[src/rtl/led_probe_monitor.sv]
// Debug display: picks one of NCH probe words (live or frozen snapshot) and shows
// one LED-wide byte lane of it; the lane is static, auto-scrolled or button-stepped.
module led_probe_monitor #(
    parameter int NCH        = 4,
    parameter int DW         = 32,
    parameter int LW         = 8,
    parameter int PCW        = 6,
    parameter int SCROLL_DIV = 50000000,
    localparam int SW_W      = $clog2(NCH),
    localparam int NLANE     = DW / LW,
    localparam int LN_W      = (NLANE > 1) ? $clog2(NLANE) : 1
) (
    input  logic              clk,
    input  logic              rst,
    input  logic [SW_W-1:0]   sw,
    input  logic [1:0]        mode,
    input  logic              step,
    input  logic [NCH*DW-1:0] probe,
    input  logic [31:0]       pc_in,
    output logic [LW-1:0]     led,
    output logic [PCW-1:0]    pc,
    output logic [LN_W-1:0]   lane,
    output logic              snap_valid
);

    localparam int PS_W = (SCROLL_DIV > 1) ? $clog2(SCROLL_DIV) : 1;

    localparam logic [1:0] MODE_STATIC = 2'b00;
    localparam logic [1:0] MODE_SCROLL = 2'b01;
    localparam logic [1:0] MODE_SNAP   = 2'b10;
    localparam logic [1:0] MODE_STEP   = 2'b11;

    logic [1:0]      mode_q_reg;
    logic            step_q_reg;
    logic [PS_W-1:0] presc_reg, presc_next;
    logic [LN_W-1:0] lane_reg, lane_next, lane_wrap;
    logic [LW-1:0]   led_reg, led_next;
    logic [PCW-1:0]  pc_reg, pc_next;
    logic [PCW-1:0]  snap_pc_reg;
    logic            snap_valid_reg;

    logic [DW-1:0]   live_ch  [NCH];
    logic [DW-1:0]   snap_reg [NCH];
    logic [DW-1:0]   src_word;

    logic            mode_chg, step_rise, snap_take, presc_tc, sw_ok, use_snap;
    logic [SW_W-1:0] sw_idx;

    assign mode_chg  = (mode != mode_q_reg);
    assign step_rise = step & ~step_q_reg;
    assign snap_take = mode_chg && (mode == MODE_SNAP);
    assign presc_tc  = (presc_reg == PS_W'(SCROLL_DIV - 1));
    assign lane_wrap = (lane_reg == LN_W'(NLANE - 1)) ? '0 : lane_reg + 1'b1;
    // Out-of-range channels (non-power-of-2 NCH) blank the LEDs; index 0 keeps the read in bounds.
    assign sw_ok     = (32'(sw) < NCH);
    assign sw_idx    = sw_ok ? sw : '0;
    // On the capture edge the live value is exactly what is being frozen, so show it directly.
    assign use_snap  = (mode == MODE_SNAP) && !snap_take;

    generate
        for (genvar gi = 0; gi < NCH; gi++) begin : g_ch
            assign live_ch[gi] = probe[gi*DW +: DW];

            always_ff @(posedge clk) begin
                if (rst) begin
                    snap_reg[gi] <= '0;
                end else if (snap_take) begin
                    snap_reg[gi] <= live_ch[gi];
                end
            end
        end
    endgenerate

    always_comb begin
        lane_next  = lane_reg;
        presc_next = '0;
        if (mode_chg) begin
            lane_next  = '0;
            presc_next = '0;
        end else begin
            case (mode)
                MODE_SCROLL: begin
                    if (presc_tc) begin
                        presc_next = '0;
                        lane_next  = lane_wrap;
                    end else begin
                        presc_next = presc_reg + 1'b1;
                    end
                end
                MODE_STEP, MODE_SNAP: begin
                    if (step_rise) begin
                        lane_next = lane_wrap;
                    end
                end
                default: lane_next = '0;
            endcase
        end
    end

    always_comb begin
        src_word = use_snap ? snap_reg[sw_idx] : live_ch[sw_idx];
        led_next = sw_ok ? src_word[lane_next*LW +: LW] : '0;
        pc_next  = use_snap ? snap_pc_reg : pc_in[PCW+1:2];
    end

    always_ff @(posedge clk) begin
        if (rst) begin
            mode_q_reg     <= MODE_STATIC;
            step_q_reg     <= 1'b0;
            presc_reg      <= '0;
            lane_reg       <= '0;
            led_reg        <= '0;
            pc_reg         <= '0;
            snap_pc_reg    <= '0;
            snap_valid_reg <= 1'b0;
        end else begin
            mode_q_reg     <= mode;
            step_q_reg     <= step;
            presc_reg      <= presc_next;
            lane_reg       <= lane_next;
            led_reg        <= led_next;
            pc_reg         <= pc_next;
            snap_valid_reg <= (mode == MODE_SNAP);
            if (snap_take) begin
                snap_pc_reg <= pc_in[PCW+1:2];
            end
        end
    end

    assign led        = led_reg;
    assign pc         = pc_reg;
    assign lane       = lane_reg;
    assign snap_valid = snap_valid_reg;

    generate
        if (PCW + 2 < 32) begin : g_pc_hi
            logic unused_pc_hi;
            assign unused_pc_hi = ^pc_in[31:PCW+2];
        end
    endgenerate

    logic unused_pc_lo;
    assign unused_pc_lo = ^pc_in[1:0];

endmodule
[config.mk]
export PLATFORM = ihp-sg13g2
export DESIGN_NAME = led_probe_monitor
export DESIGN_NICKNAME = d
export VERILOG_FILES = /design/src/rtl/led_probe_monitor.sv
export SDC_FILE = /design/constraint.sdc
export NUM_CORES = 1
export LEC_CHECK = 0
export BUFFER_PORTS_ARGS = -buffer_cell sg13g2_buf_2
export CAP_MARGIN = 20
export CELL_PAD_IN_SITES_DETAIL_PLACEMENT = 0
export CELL_PAD_IN_SITES_GLOBAL_PLACEMENT = 1
export CORE_ASPECT_RATIO = 0.9
export CORE_MARGIN = 22
export CORE_UTILIZATION = 50
export CTS_CLUSTER_DIAMETER = 100
export DETAILED_ROUTE_END_ITERATION = 7
export GPL_TIMING_DRIVEN = 1
export PLACE_DENSITY_LB_ADDON = 0.1
export SLEW_MARGIN = 5
export SYNTH_ARGS = -nofsm -noshare
export SYNTH_HDL_FRONTEND = slang
export SYNTH_SLANG_ARGS = --single-unit
[constraint.sdc]
create_clock -name clk -period 3.9 [get_ports clk]
set_input_delay 0.39 -clock clk [delete_from_list [all_inputs] [get_ports clk]]
set_output_delay 0.39 -clock clk [all_outputs]
set_load 0.05 [all_outputs]
==> reports/metrics.cfg, run 1 <==
[floorplanning]
initial_utilization_pct=51.2
taps=0
fp.dieH_um=218
io_pins=184
rows=45
die_width_um=238
core-area_um2=32900
dieArea_um2=51800

[sta]
drv_fanout=1
setup_violations=0
timing.final.max_slew_violations=0
worstMarginPinSlew_ns=0.418
rsz0062_at_grt=no
period_share_pct=58.5
skew_ns=0.00596
max_freq_ghz=0.438
hold_violations=0
period_minus_slack_ns=2.28
relSlewSlack_pct=83.3
finalSetupTns_ns=0

[yosys]
yosysSeqAreaShare_pct=52.3
syn_avg_cell_area_um2=20.3
synth_area_um2=16900
synth_cells=829
ys_ff_latch=180
ys.flop_type=dfrbpq_1
netlist-cell-type-count=35
yosys_warnings=1

[clock_tree]
post_cts_resized=0
clock_sinks=180
cts.path.max_buffers=3
h-tree-depth=5
ctsHoldBuffers=0
clkTransAtPathRegs_ns=0.03
cts_setup_buffers=0
cts_made_buffers=49
cts_tree=done
cts_root_buf=buf_8
clk_latency_ns=0.37

[layout]
drive_above_1_share_pct=18.1
final_core_util_pct=63.9
diodes=0
most-common-layout-cells=dfrbpq_1 (180), tiehi (180), buf_2 (158), inv_1 (156), a22oi_1 (136)
fillers=1632
final-seq-area_um2=8820
largest_reg_flops=128
fin_nets=1394
multi_input_area_um2=6550
area_growth_pct=24.7

[grt]
grt_pass1_vias=7514
use_metal4_pct=0.0752
grt_max_degree=17
grt.busiest_layer=Metal2
overflow=0
antenna_found_initial=0
grt.total_usage_pct=8.51
grt_util_metal2_pct=19.9
metal3_usage_pct=14.5
grt_pass1_wl_um=50600

[outcome]
outcome=finished with violations
violations=fanout limit

[route]
wl_metal2_um=17400
postRouteAntennaNets=0
dr.pass1.iters=4
wirelength_um=33300
drc_errors=0
routed-wl-metal4_um=543
avgRoutedWirePerCell_um=26.9
vias=6960
drtIter0Drc=311
viasPerCell=5.63
wl_metal3_um=15300

[pwr]
p_leak_nw=865
power_density_nw_per_um2=228
ir_worst_vdd_uv=2800

[place]
place.gp.congestion=0.545
dp_hpwl_um=26700
numPortBuffers=157

[critical_path]
end_kind=flip-flop
required_ns=4.15
cp-start-kind=flip-flop
rr_startpoint=presc_reg[0]
worstPathMaxFanout=8
r2r_setup_slack_ns=1.62
crit_type=reg -> reg
arrival_ns=2.53
rr_worst_depth=9
rr_endpoint=led[7]

[worst_hold_path]
holdCritStartpoint=rst
hold_class=in -> reg
hold_end=pc[4]
holdPathStages=2

[flow_run]
max-cap-violations=0

==> metal layers <==
| metal | share of wire, % | vias up |
|---|---|---|
| Metal2 | 52 | 3074 |
| Metal3 | 46 | 97 |
| Metal1 | - | 3789 |
| Metal4 | 1.6 | 0 |
| Metal5 | 0 | - |
==> synth_stat cells, types with 8 or more instances <==
cell,instances,area [µm²]
dfrbpq_1,180,8820
inv_1,144,784
a22oi_1,136,1480
mux4_1,64,2440
buf_1,42,305
nor2_1,42,305
nand2_1,32,232
nand3_1,30,272
mux2_1,23,417
xnor2_1,17,247
xor2_1,13,189
buf_2,12,109
a221oi_1,11,160
buf_8,9,212
a21oi_1,8,72.6
nand4_1,8,87.1
or3_1,8,102
==> report_power, final <==
part	total, mW	switching [mW]	internal (mW)
Combinational	0.359	0.183	0.176
Sequential	2.63	0.0252	2.60
Clock	1.82	0.593	1.23
Total	4.80	0.801	4.00
==> how the worst max path moves through the flow <==
stage / to / start / slack [ns]
CTS: led[4] / presc_reg[0] / 1.57
finish: led[7] / presc_reg[0] / 1.62
floorplan: led[3] / sw[0] / 2.17
detailed placement: led[4] / step / 1.55
global route: led[4] / presc_reg[0] / 1.38
global placement: led[7] / step / 1.56
==> kinds of logic (layout without fill, tap and decap cells) <==
kind of cell    after synthesis  after routing  synth area share, %
compound gates              160            160                 10.4
xor+xnor                     30             30                 2.58
buf+inv                     212            441                 8.80
flops                       180            180                 52.3
mux                          93             93                 17.7
other cells                   1            180               0.0431
simple gates                153            153                 8.17
==> stage by stage <==
step	power (mW)	cells	hold WS, ns	setup WS, ns	cell area, µm²
floorplan	2.88	1008	0.274	2.17	18200
global placement	3.00	1176	0.280	1.56	19500
detailed placement	3.00	1176	0.280	1.55	19500
CTS	4.82	1237	0.130	1.57	21000
global route	4.95	1237	0.121	1.38	21000
finish	4.80	1237	0.161	1.62	21000
==> area by class of cell <==
cell class | instances | share of cell area [%]
Clock buffer | 49 | 7.15
Inverter | 144 | 3.73
Timing Repair Buffer | 236 | 9.51
Sequential cell | 180 | 41.9
Multi-Input combinational cell | 436 | 31.2
Clock inverter | 12 | 0.311
Tie cell | 180 | 6.21
==> critical path: stages, from the launching register on <==
cell      delay [ns]
dfrbpq_1        0.22
nand4_1         0.29
or3_1           0.24
or3_1           0.14
a221oi_1        0.35
buf_1           0.30
buf_1           0.24
mux2_1          0.24
nand3_1         0.06
nand3_1         0.07
No activity file was read; power rests on OpenSTA's default activity.
==> run 2, diff against run 1 <==
--- a/config.mk
+++ b/config.mk
@@ -5,13 +5,14 @@
 export SDC_FILE = /design/constraint.sdc
 export NUM_CORES = 1
 export LEC_CHECK = 0
+export ABC_AREA = 1
 export BUFFER_PORTS_ARGS = -buffer_cell sg13g2_buf_2
 export CAP_MARGIN = 20
 export CELL_PAD_IN_SITES_DETAIL_PLACEMENT = 0
 export CELL_PAD_IN_SITES_GLOBAL_PLACEMENT = 1
 export CORE_ASPECT_RATIO = 0.9
 export CORE_MARGIN = 22
-export CORE_UTILIZATION = 50
+export CORE_UTILIZATION = 44
 export CTS_CLUSTER_DIAMETER = 100
 export DETAILED_ROUTE_END_ITERATION = 7
 export GPL_TIMING_DRIVEN = 1
==> constraint.sdc (replaced) <==
create_clock -name clk -period 2.2 [get_ports clk]
set_input_delay 0.22 -clock clk [delete_from_list [all_inputs] [get_ports clk]]
set_output_delay 0.22 -clock clk [all_outputs]
set_load 0.05 [all_outputs]
==> reports/metrics.cfg, run 2 <==
[sta]
relSlewSlack_pct=89.4  ; +6.1 points
drv_fanout=1  ; unchanged
finalSetupTns_ns=0  ; unchanged
worstMarginPinSlew_ns=0.267  ; -0.152 ns
skew_ns=0.00670  ; +0.000738 ns
timing.final.max_slew_violations=0  ; unchanged
max_freq_ghz=0.566  ; +29%
period_minus_slack_ns=1.77  ; -0.514 ns
setup_violations=0  ; unchanged
rsz0062_at_grt=no
setup_slack_ns=0.433  ; -1.19 ns
hold_violations=0  ; unchanged
period_share_pct=80.3  ; +22 points

[route]
drtIter0Drc=481  ; +55%
vias=9198  ; +32%
wirelength_um=40800  ; +22%
routed-wl-metal4_um=673  ; +24%
drc_errors=0  ; unchanged
wl_metal2_um=20700  ; +19%
viasPerCell=5.24  ; -6.8%
postRouteAntennaNets=0  ; unchanged
wl_metal3_um=19400  ; +26%
avgRoutedWirePerCell_um=23.3  ; -14%
dr.pass1.iters=4  ; unchanged

[layout]
layout_commonest_cell=nand2_1
drive_above_1_share_pct=12.9  ; -5.2 points
largest_reg_flops=128  ; unchanged
fin_nets=1911  ; +37%
diodes=0  ; unchanged
most-common-layout-cells=nand2_1 (240), o21ai_1 (217), inv_1 (180), dfrbpq_1 (180), tiehi (180)
area_growth_pct=29.6
instances_no_fill=1754  ; +42%

[pwr]
ir_worst_vdd_uv=13400  ; +380%
clkPwrFrac_pct=37.8  ; about the same
power_density_nw_per_um2=377  ; +65%
p_seq_share_pct=54.0  ; -0.6 points
p_int_mw=7.04  ; +76%
combinationalPowerShare_pct=8.2  ; +0.7 points
p_leak_nw=1160  ; +34%
p_sw_share_pct=18.1  ; +1.4 points
switchingPower_mw=1.56  ; +94%

[clock_tree]
cts_made_buffers=49  ; unchanged
clk_latency_ns=0.37  ; about the same
clkTransAtPathRegs_ns=0.03  ; about the same
cts_tree=done
h-tree-depth=5  ; unchanged
cts.path.max_buffers=3  ; unchanged
ctsHoldBuffers=24  ; +24
post_cts_resized=0  ; unchanged
clock_sinks=180  ; unchanged
cts_setup_buffers=0  ; unchanged
cts_root_buf=buf_8

[yosys]
ys_top_cells_by_count=nand2_1 (240), o21ai_1 (217), dfrbpq_1 (180)
synth_top_area_share_pct=50.1  ; -2.3 points
synth_cells=1272  ; +53%
yosysMostFrequentCell=nand2_1
yosys_warnings=1  ; unchanged
yosys-top-cells-area=dfrbpq_1 (50%), o21ai_1 (11%), nand2_1 (9.9%)
ys_ff_latch=180  ; unchanged
syn_avg_cell_area_um2=13.8  ; -32%
yosysSeqAreaShare_pct=50.1  ; -2.3 points
synth_area_um2=17600  ; +4.5%
netlist-cell-type-count=25  ; -29%
ys.flop_type=dfrbpq_1
yosysTopAreaCell=dfrbpq_1

[place]
place_inst=1663  ; +41%
numPortBuffers=157  ; unchanged
dp_slack_ns=0.346  ; -1.21 ns
place.gp.congestion=0.548  ; +0.68%
dp_hpwl_um=32500  ; +22%

[grt]
grt.total_usage_pct=9.19  ; +0.69 points
grt_pass1_vias=9873  ; +31%
grt_max_degree=17  ; unchanged
overflow=0  ; unchanged
antenna_found_initial=0  ; unchanged
grt_pass1_wl_um=63500  ; +25%

[critical_path]
cp-endpoint=led[2]
critPathLaunch=presc_reg[0]
required_ns=2.44  ; -1.71 ns
rr_worst_depth=13  ; +4
rr_endpoint=led[2]
crit_type=reg -> reg
r2r_setup_slack_ns=0.43  ; -1.19 ns
arrival_ns=2.01  ; -0.52 ns
cp-start-kind=flip-flop
rr_startpoint=presc_reg[0]
end_kind=flip-flop
worstPathMaxFanout=7  ; -1

[floorplanning]
taps=0  ; unchanged
initial_utilization_pct=44.2  ; -7.0 points
core-area_um2=39800  ; +21%
fp.dieH_um=234  ; +7.1%
die_width_um=255  ; +7.3%
rows=50  ; +11%
dieArea_um2=59600  ; +15%
io_pins=184  ; unchanged

[worst_hold_path]
hold_class=in -> reg

[flow_run]
max-cap-violations=0  ; unchanged

[outcome]
outcome=finished with violations
violations=fanout limit

-- run 2: per-stage QoR --
stage	utilization [%]	power, mW	instance area, µm²	hold slack, ns
finish	57.3	8.60	22800	0.0203
global route	57.3	8.88	22800	0.000860
CTS	57.1	8.64	22700	0.000170
detailed placement	52.1	5.35	20800	0.280
global placement	52.1	5.34	20800	0.273
floorplan	-	5.06	18900	0.258
-- run 2: cell families (layout without fill, tap and decap cells) --
family	count (synthesis)	after routing	share of synthesized area [%]
flip-flops	180	180	50.1
AND/OR/NAND/NOR	416	416	18.6
other	1	180	0.0412
buffers and inverters	262	565	9.13
XOR/XNOR	3	3	0.247
AO/OA/AOI/OAI	410	410	21.9
-- run 2: power groups by stage --
stage / clock network (mW) / registers, mW / logic (mW)
after floorplan: 0 / 4.71 / 0.350
after global placement: 0 / 4.68 / 0.663
after detailed placement: 0 / 4.68 / 0.665
after CTS: 3.30 / 4.64 / 0.694
after global routing: 3.44 / 4.65 / 0.792
final: 3.25 / 4.64 / 0.702
-- run 2: final cells by class --
class                           count  area (µm²)
Fill cell                        2333       17000
Sequential cell                   180        8820
Multi-Input combinational cell    829        7180
Timing Repair Buffer              332        3010
Clock buffer                       49        1500
Tie cell                          180        1310
Inverter                          172         943
Clock inverter                     12        65.3
-- run 2: how the worst min path moves through the flow --
stage,startpoint,endpoint,slack (ns),cells after the start
2_1_floorplan,presc_reg[0],presc_reg[0],0.26,1
3_3_place_gp,presc_reg[0],presc_reg[0],0.27,1
3_5_place_dp,presc_reg[0],presc_reg[0],0.28,1
4_1_cts,probe[89],snap_reg[2][25],0.0002,3
5_1_grt,probe[99],snap_reg[3][3],0.0009,3
6_report,probe[3],snap_reg[0][3],0.02,3
-- run 2: critical path: stages, from the launching register on --
cell      delay [ns]
dfrbpq_1        0.20
nand2_2         0.07
nor3_2          0.12
nand2_1         0.13
nor2_1          0.20
nand3_1         0.16
nand2_1         0.05
nand2_1         0.05
nand2_1         0.11
nand2_2         0.12
buf_1           0.16
nand2_1         0.06
nand3_1         0.10
a21oi_1         0.09
-- run 2: metal layers --
metal / global-route usage [%] / part of all wire [%] / up-vias
Metal2: 21.5 / 51 / 3989
Metal4: 0.0295 / 1.6 / 2
Metal1: - / - / 5096
Metal5: 0 / 0.081 / -
Metal3: 15.8 / 48 / 111
==> run 3, diff against run 2 <==
==> constraint.sdc (replaced) <==
create_clock -name clk -period 1.8 [get_ports clk]
set_input_delay 0.18 -clock clk [delete_from_list [all_inputs] [get_ports clk]]
set_output_delay 0.18 -clock clk [all_outputs]
set_load 0.05 [all_outputs]
==> reports/metrics.cfg, run 3 (synthesized netlist as in run 2, its figures left out) <==
[outcome]
outcome=finished with violations
violations=fanout limit

[critical_path]
rr_endpoint=presc_reg[20]
cp-start-kind=flip-flop
end_kind=flip-flop
crit_type=reg -> reg
r2r_setup_slack_ns=0.14  ; -0.30 ns
arrival_ns=1.92  ; -0.09 ns
rr_startpoint=presc_reg[0]
rr_worst_depth=10  ; -3
worstPathMaxFanout=7  ; unchanged
required_ns=2.06  ; -0.38 ns

[grt]
grt.total_usage_pct=9.70  ; +0.51 points
overflow=0  ; unchanged
grt_pass1_wl_um=67000  ; +5.5%
antenna_found_initial=0  ; unchanged
grt_max_degree=17  ; unchanged
grt_pass1_vias=10200  ; +3.2%

[floorplanning]
initial_utilization_pct=44.2  ; unchanged
taps=0  ; unchanged
io_pins=184  ; unchanged
fp.dieH_um=234  ; unchanged
core-area_um2=39800  ; unchanged
die_width_um=255  ; unchanged
dieArea_um2=59600  ; unchanged
rows=50  ; unchanged

[clock_tree]
cts_tree=done
clkTransAtPathRegs_ns=0.03  ; about the same
cts_made_buffers=49  ; unchanged
h-tree-depth=5  ; unchanged
cts.path.max_buffers=3  ; unchanged
clock_sinks=180  ; unchanged
clk_latency_ns=0.37  ; about the same
cts_root_buf=buf_8

[pwr]
power_density_nw_per_um2=431  ; +14%
p_leak_nw=1080  ; -6.7%
ir_worst_vdd_uv=15500  ; +15%
finalPower_mw=10.7  ; +24%

[worst_hold_path]
hold_class=in -> reg
holdPathStages=3  ; unchanged
holdCritStartpoint=probe[11]
hold_end=snap_reg[0][11]

[sta]
drv_fanout=1  ; unchanged
relSlewSlack_pct=85.1  ; -4.3 points
worstMarginPinSlew_ns=0.374  ; +0.107 ns
skew_ns=0.00621  ; -0.000491 ns
setup_violations=0  ; unchanged
timing.final.max_slew_violations=0  ; unchanged
max_freq_ghz=0.601  ; +6.2%
finalSetupTns_ns=0  ; unchanged
period_share_pct=92.4  ; +12 points
hold_violations=0  ; unchanged
rsz0062_at_grt=no
period_minus_slack_ns=1.66  ; -0.103 ns

[place]
numPortBuffers=157  ; unchanged
dp_hpwl_um=32700  ; +0.86%
place.gp.congestion=0.549  ; +0.15%

[route]
drc_errors=0  ; unchanged
viasPerCell=5.26  ; +0.34%
avgRoutedWirePerCell_um=23.1  ; -0.61%
drtIter0Drc=443  ; -7.9%
wirelength_um=43300  ; +6.1%
dr.pass1.iters=5  ; +1
vias=9855  ; +7.1%
postRouteAntennaNets=0  ; unchanged

[layout]
diodes=0  ; unchanged
area_growth_pct=40.7
layout_commonest_cell=nand2_1
fin_nets=2030  ; +6.2%
largest_reg_flops=128  ; unchanged
most-common-layout-cells=nand2_1 (239), o21ai_1 (217), buf_2 (180), dfrbpq_1 (180), tiehi (180)
drive_above_1_share_pct=13.7  ; +0.78 points

[flow_run]
max-cap-violations=0  ; unchanged

run 3: power breakdown:
group	switching [mW]	internal (mW)
logic	0.578	0.451
clock network	1.32	2.66
registers	0.0414	5.63
total	1.94	8.74
run 3: final cells by class:
type,count,area [µm²]
Clock buffer,49,1500
Fill cell,2198,15100
Sequential cell,180,8820
Clock inverter,12,65.3
Tie cell,180,1310
Multi-Input combinational cell,829,7190
Inverter,172,945
Timing Repair Buffer,451,4940
run 3: through the flow:
stage	setup slack (ns)	std cells	cell area (µm²)	hold WS (ns)	utilization (%)
global placement	0.112	1674	21000	0.271	52.6
CTS	0.0726	1871	24700	0.00449	62.1
detailed placement	0.0930	1674	21000	0.276	52.6
global route	0.00295	1873	24800	0.00277	62.2
floorplan	0.313	1451	18900	0.239	-
finish	0.136	1873	24800	0.0176	62.2
run 3: how the worst max path moves through the flow:
stage,start,end,slack (ns),cells after the start
3_5_place_dp,presc_reg[0],led[6],0.09,14
5_1_grt,presc_reg[0],presc_reg[18],0.003,12
2_1_floorplan,presc_reg[0],presc_reg[25],0.31,10
3_3_place_gp,presc_reg[0],led[4],0.11,11
6_report,presc_reg[0],presc_reg[20],0.14,10
4_1_cts,presc_reg[0],led[6],0.07,14
run 3: repair_timing:
action,4_1_cts,5_1_grt
setup buffers,0,2
gates resized for setup,0,5
hold buffers,136,0
endpoints found under the hold margin,137,0
endpoints found under the setup margin,0,9
run 3: critical path, stage by stage (launching register included):
cell	delay, ns
dfrbpq_1	0.20
nand2_2	0.07
nor3_2	0.16
nand4_1	0.23
nor3_2	0.15
nand4_1	0.17
nor3_2	0.23
buf_1	0.15
and2_1	0.10
nor2_1	0.04
nor2_1	0.04
run 3: layer usage:
metal | global-route usage (%) | routed length (µm) | vias to the layer above
Metal5 | 0 | 3 | -
Metal4 | 0.0516 | 954 | 2
Metal3 | 16.0 | 19800 | 180
Metal1 | - | - | 5329
Metal2 | 23.6 | 22600 | 4344
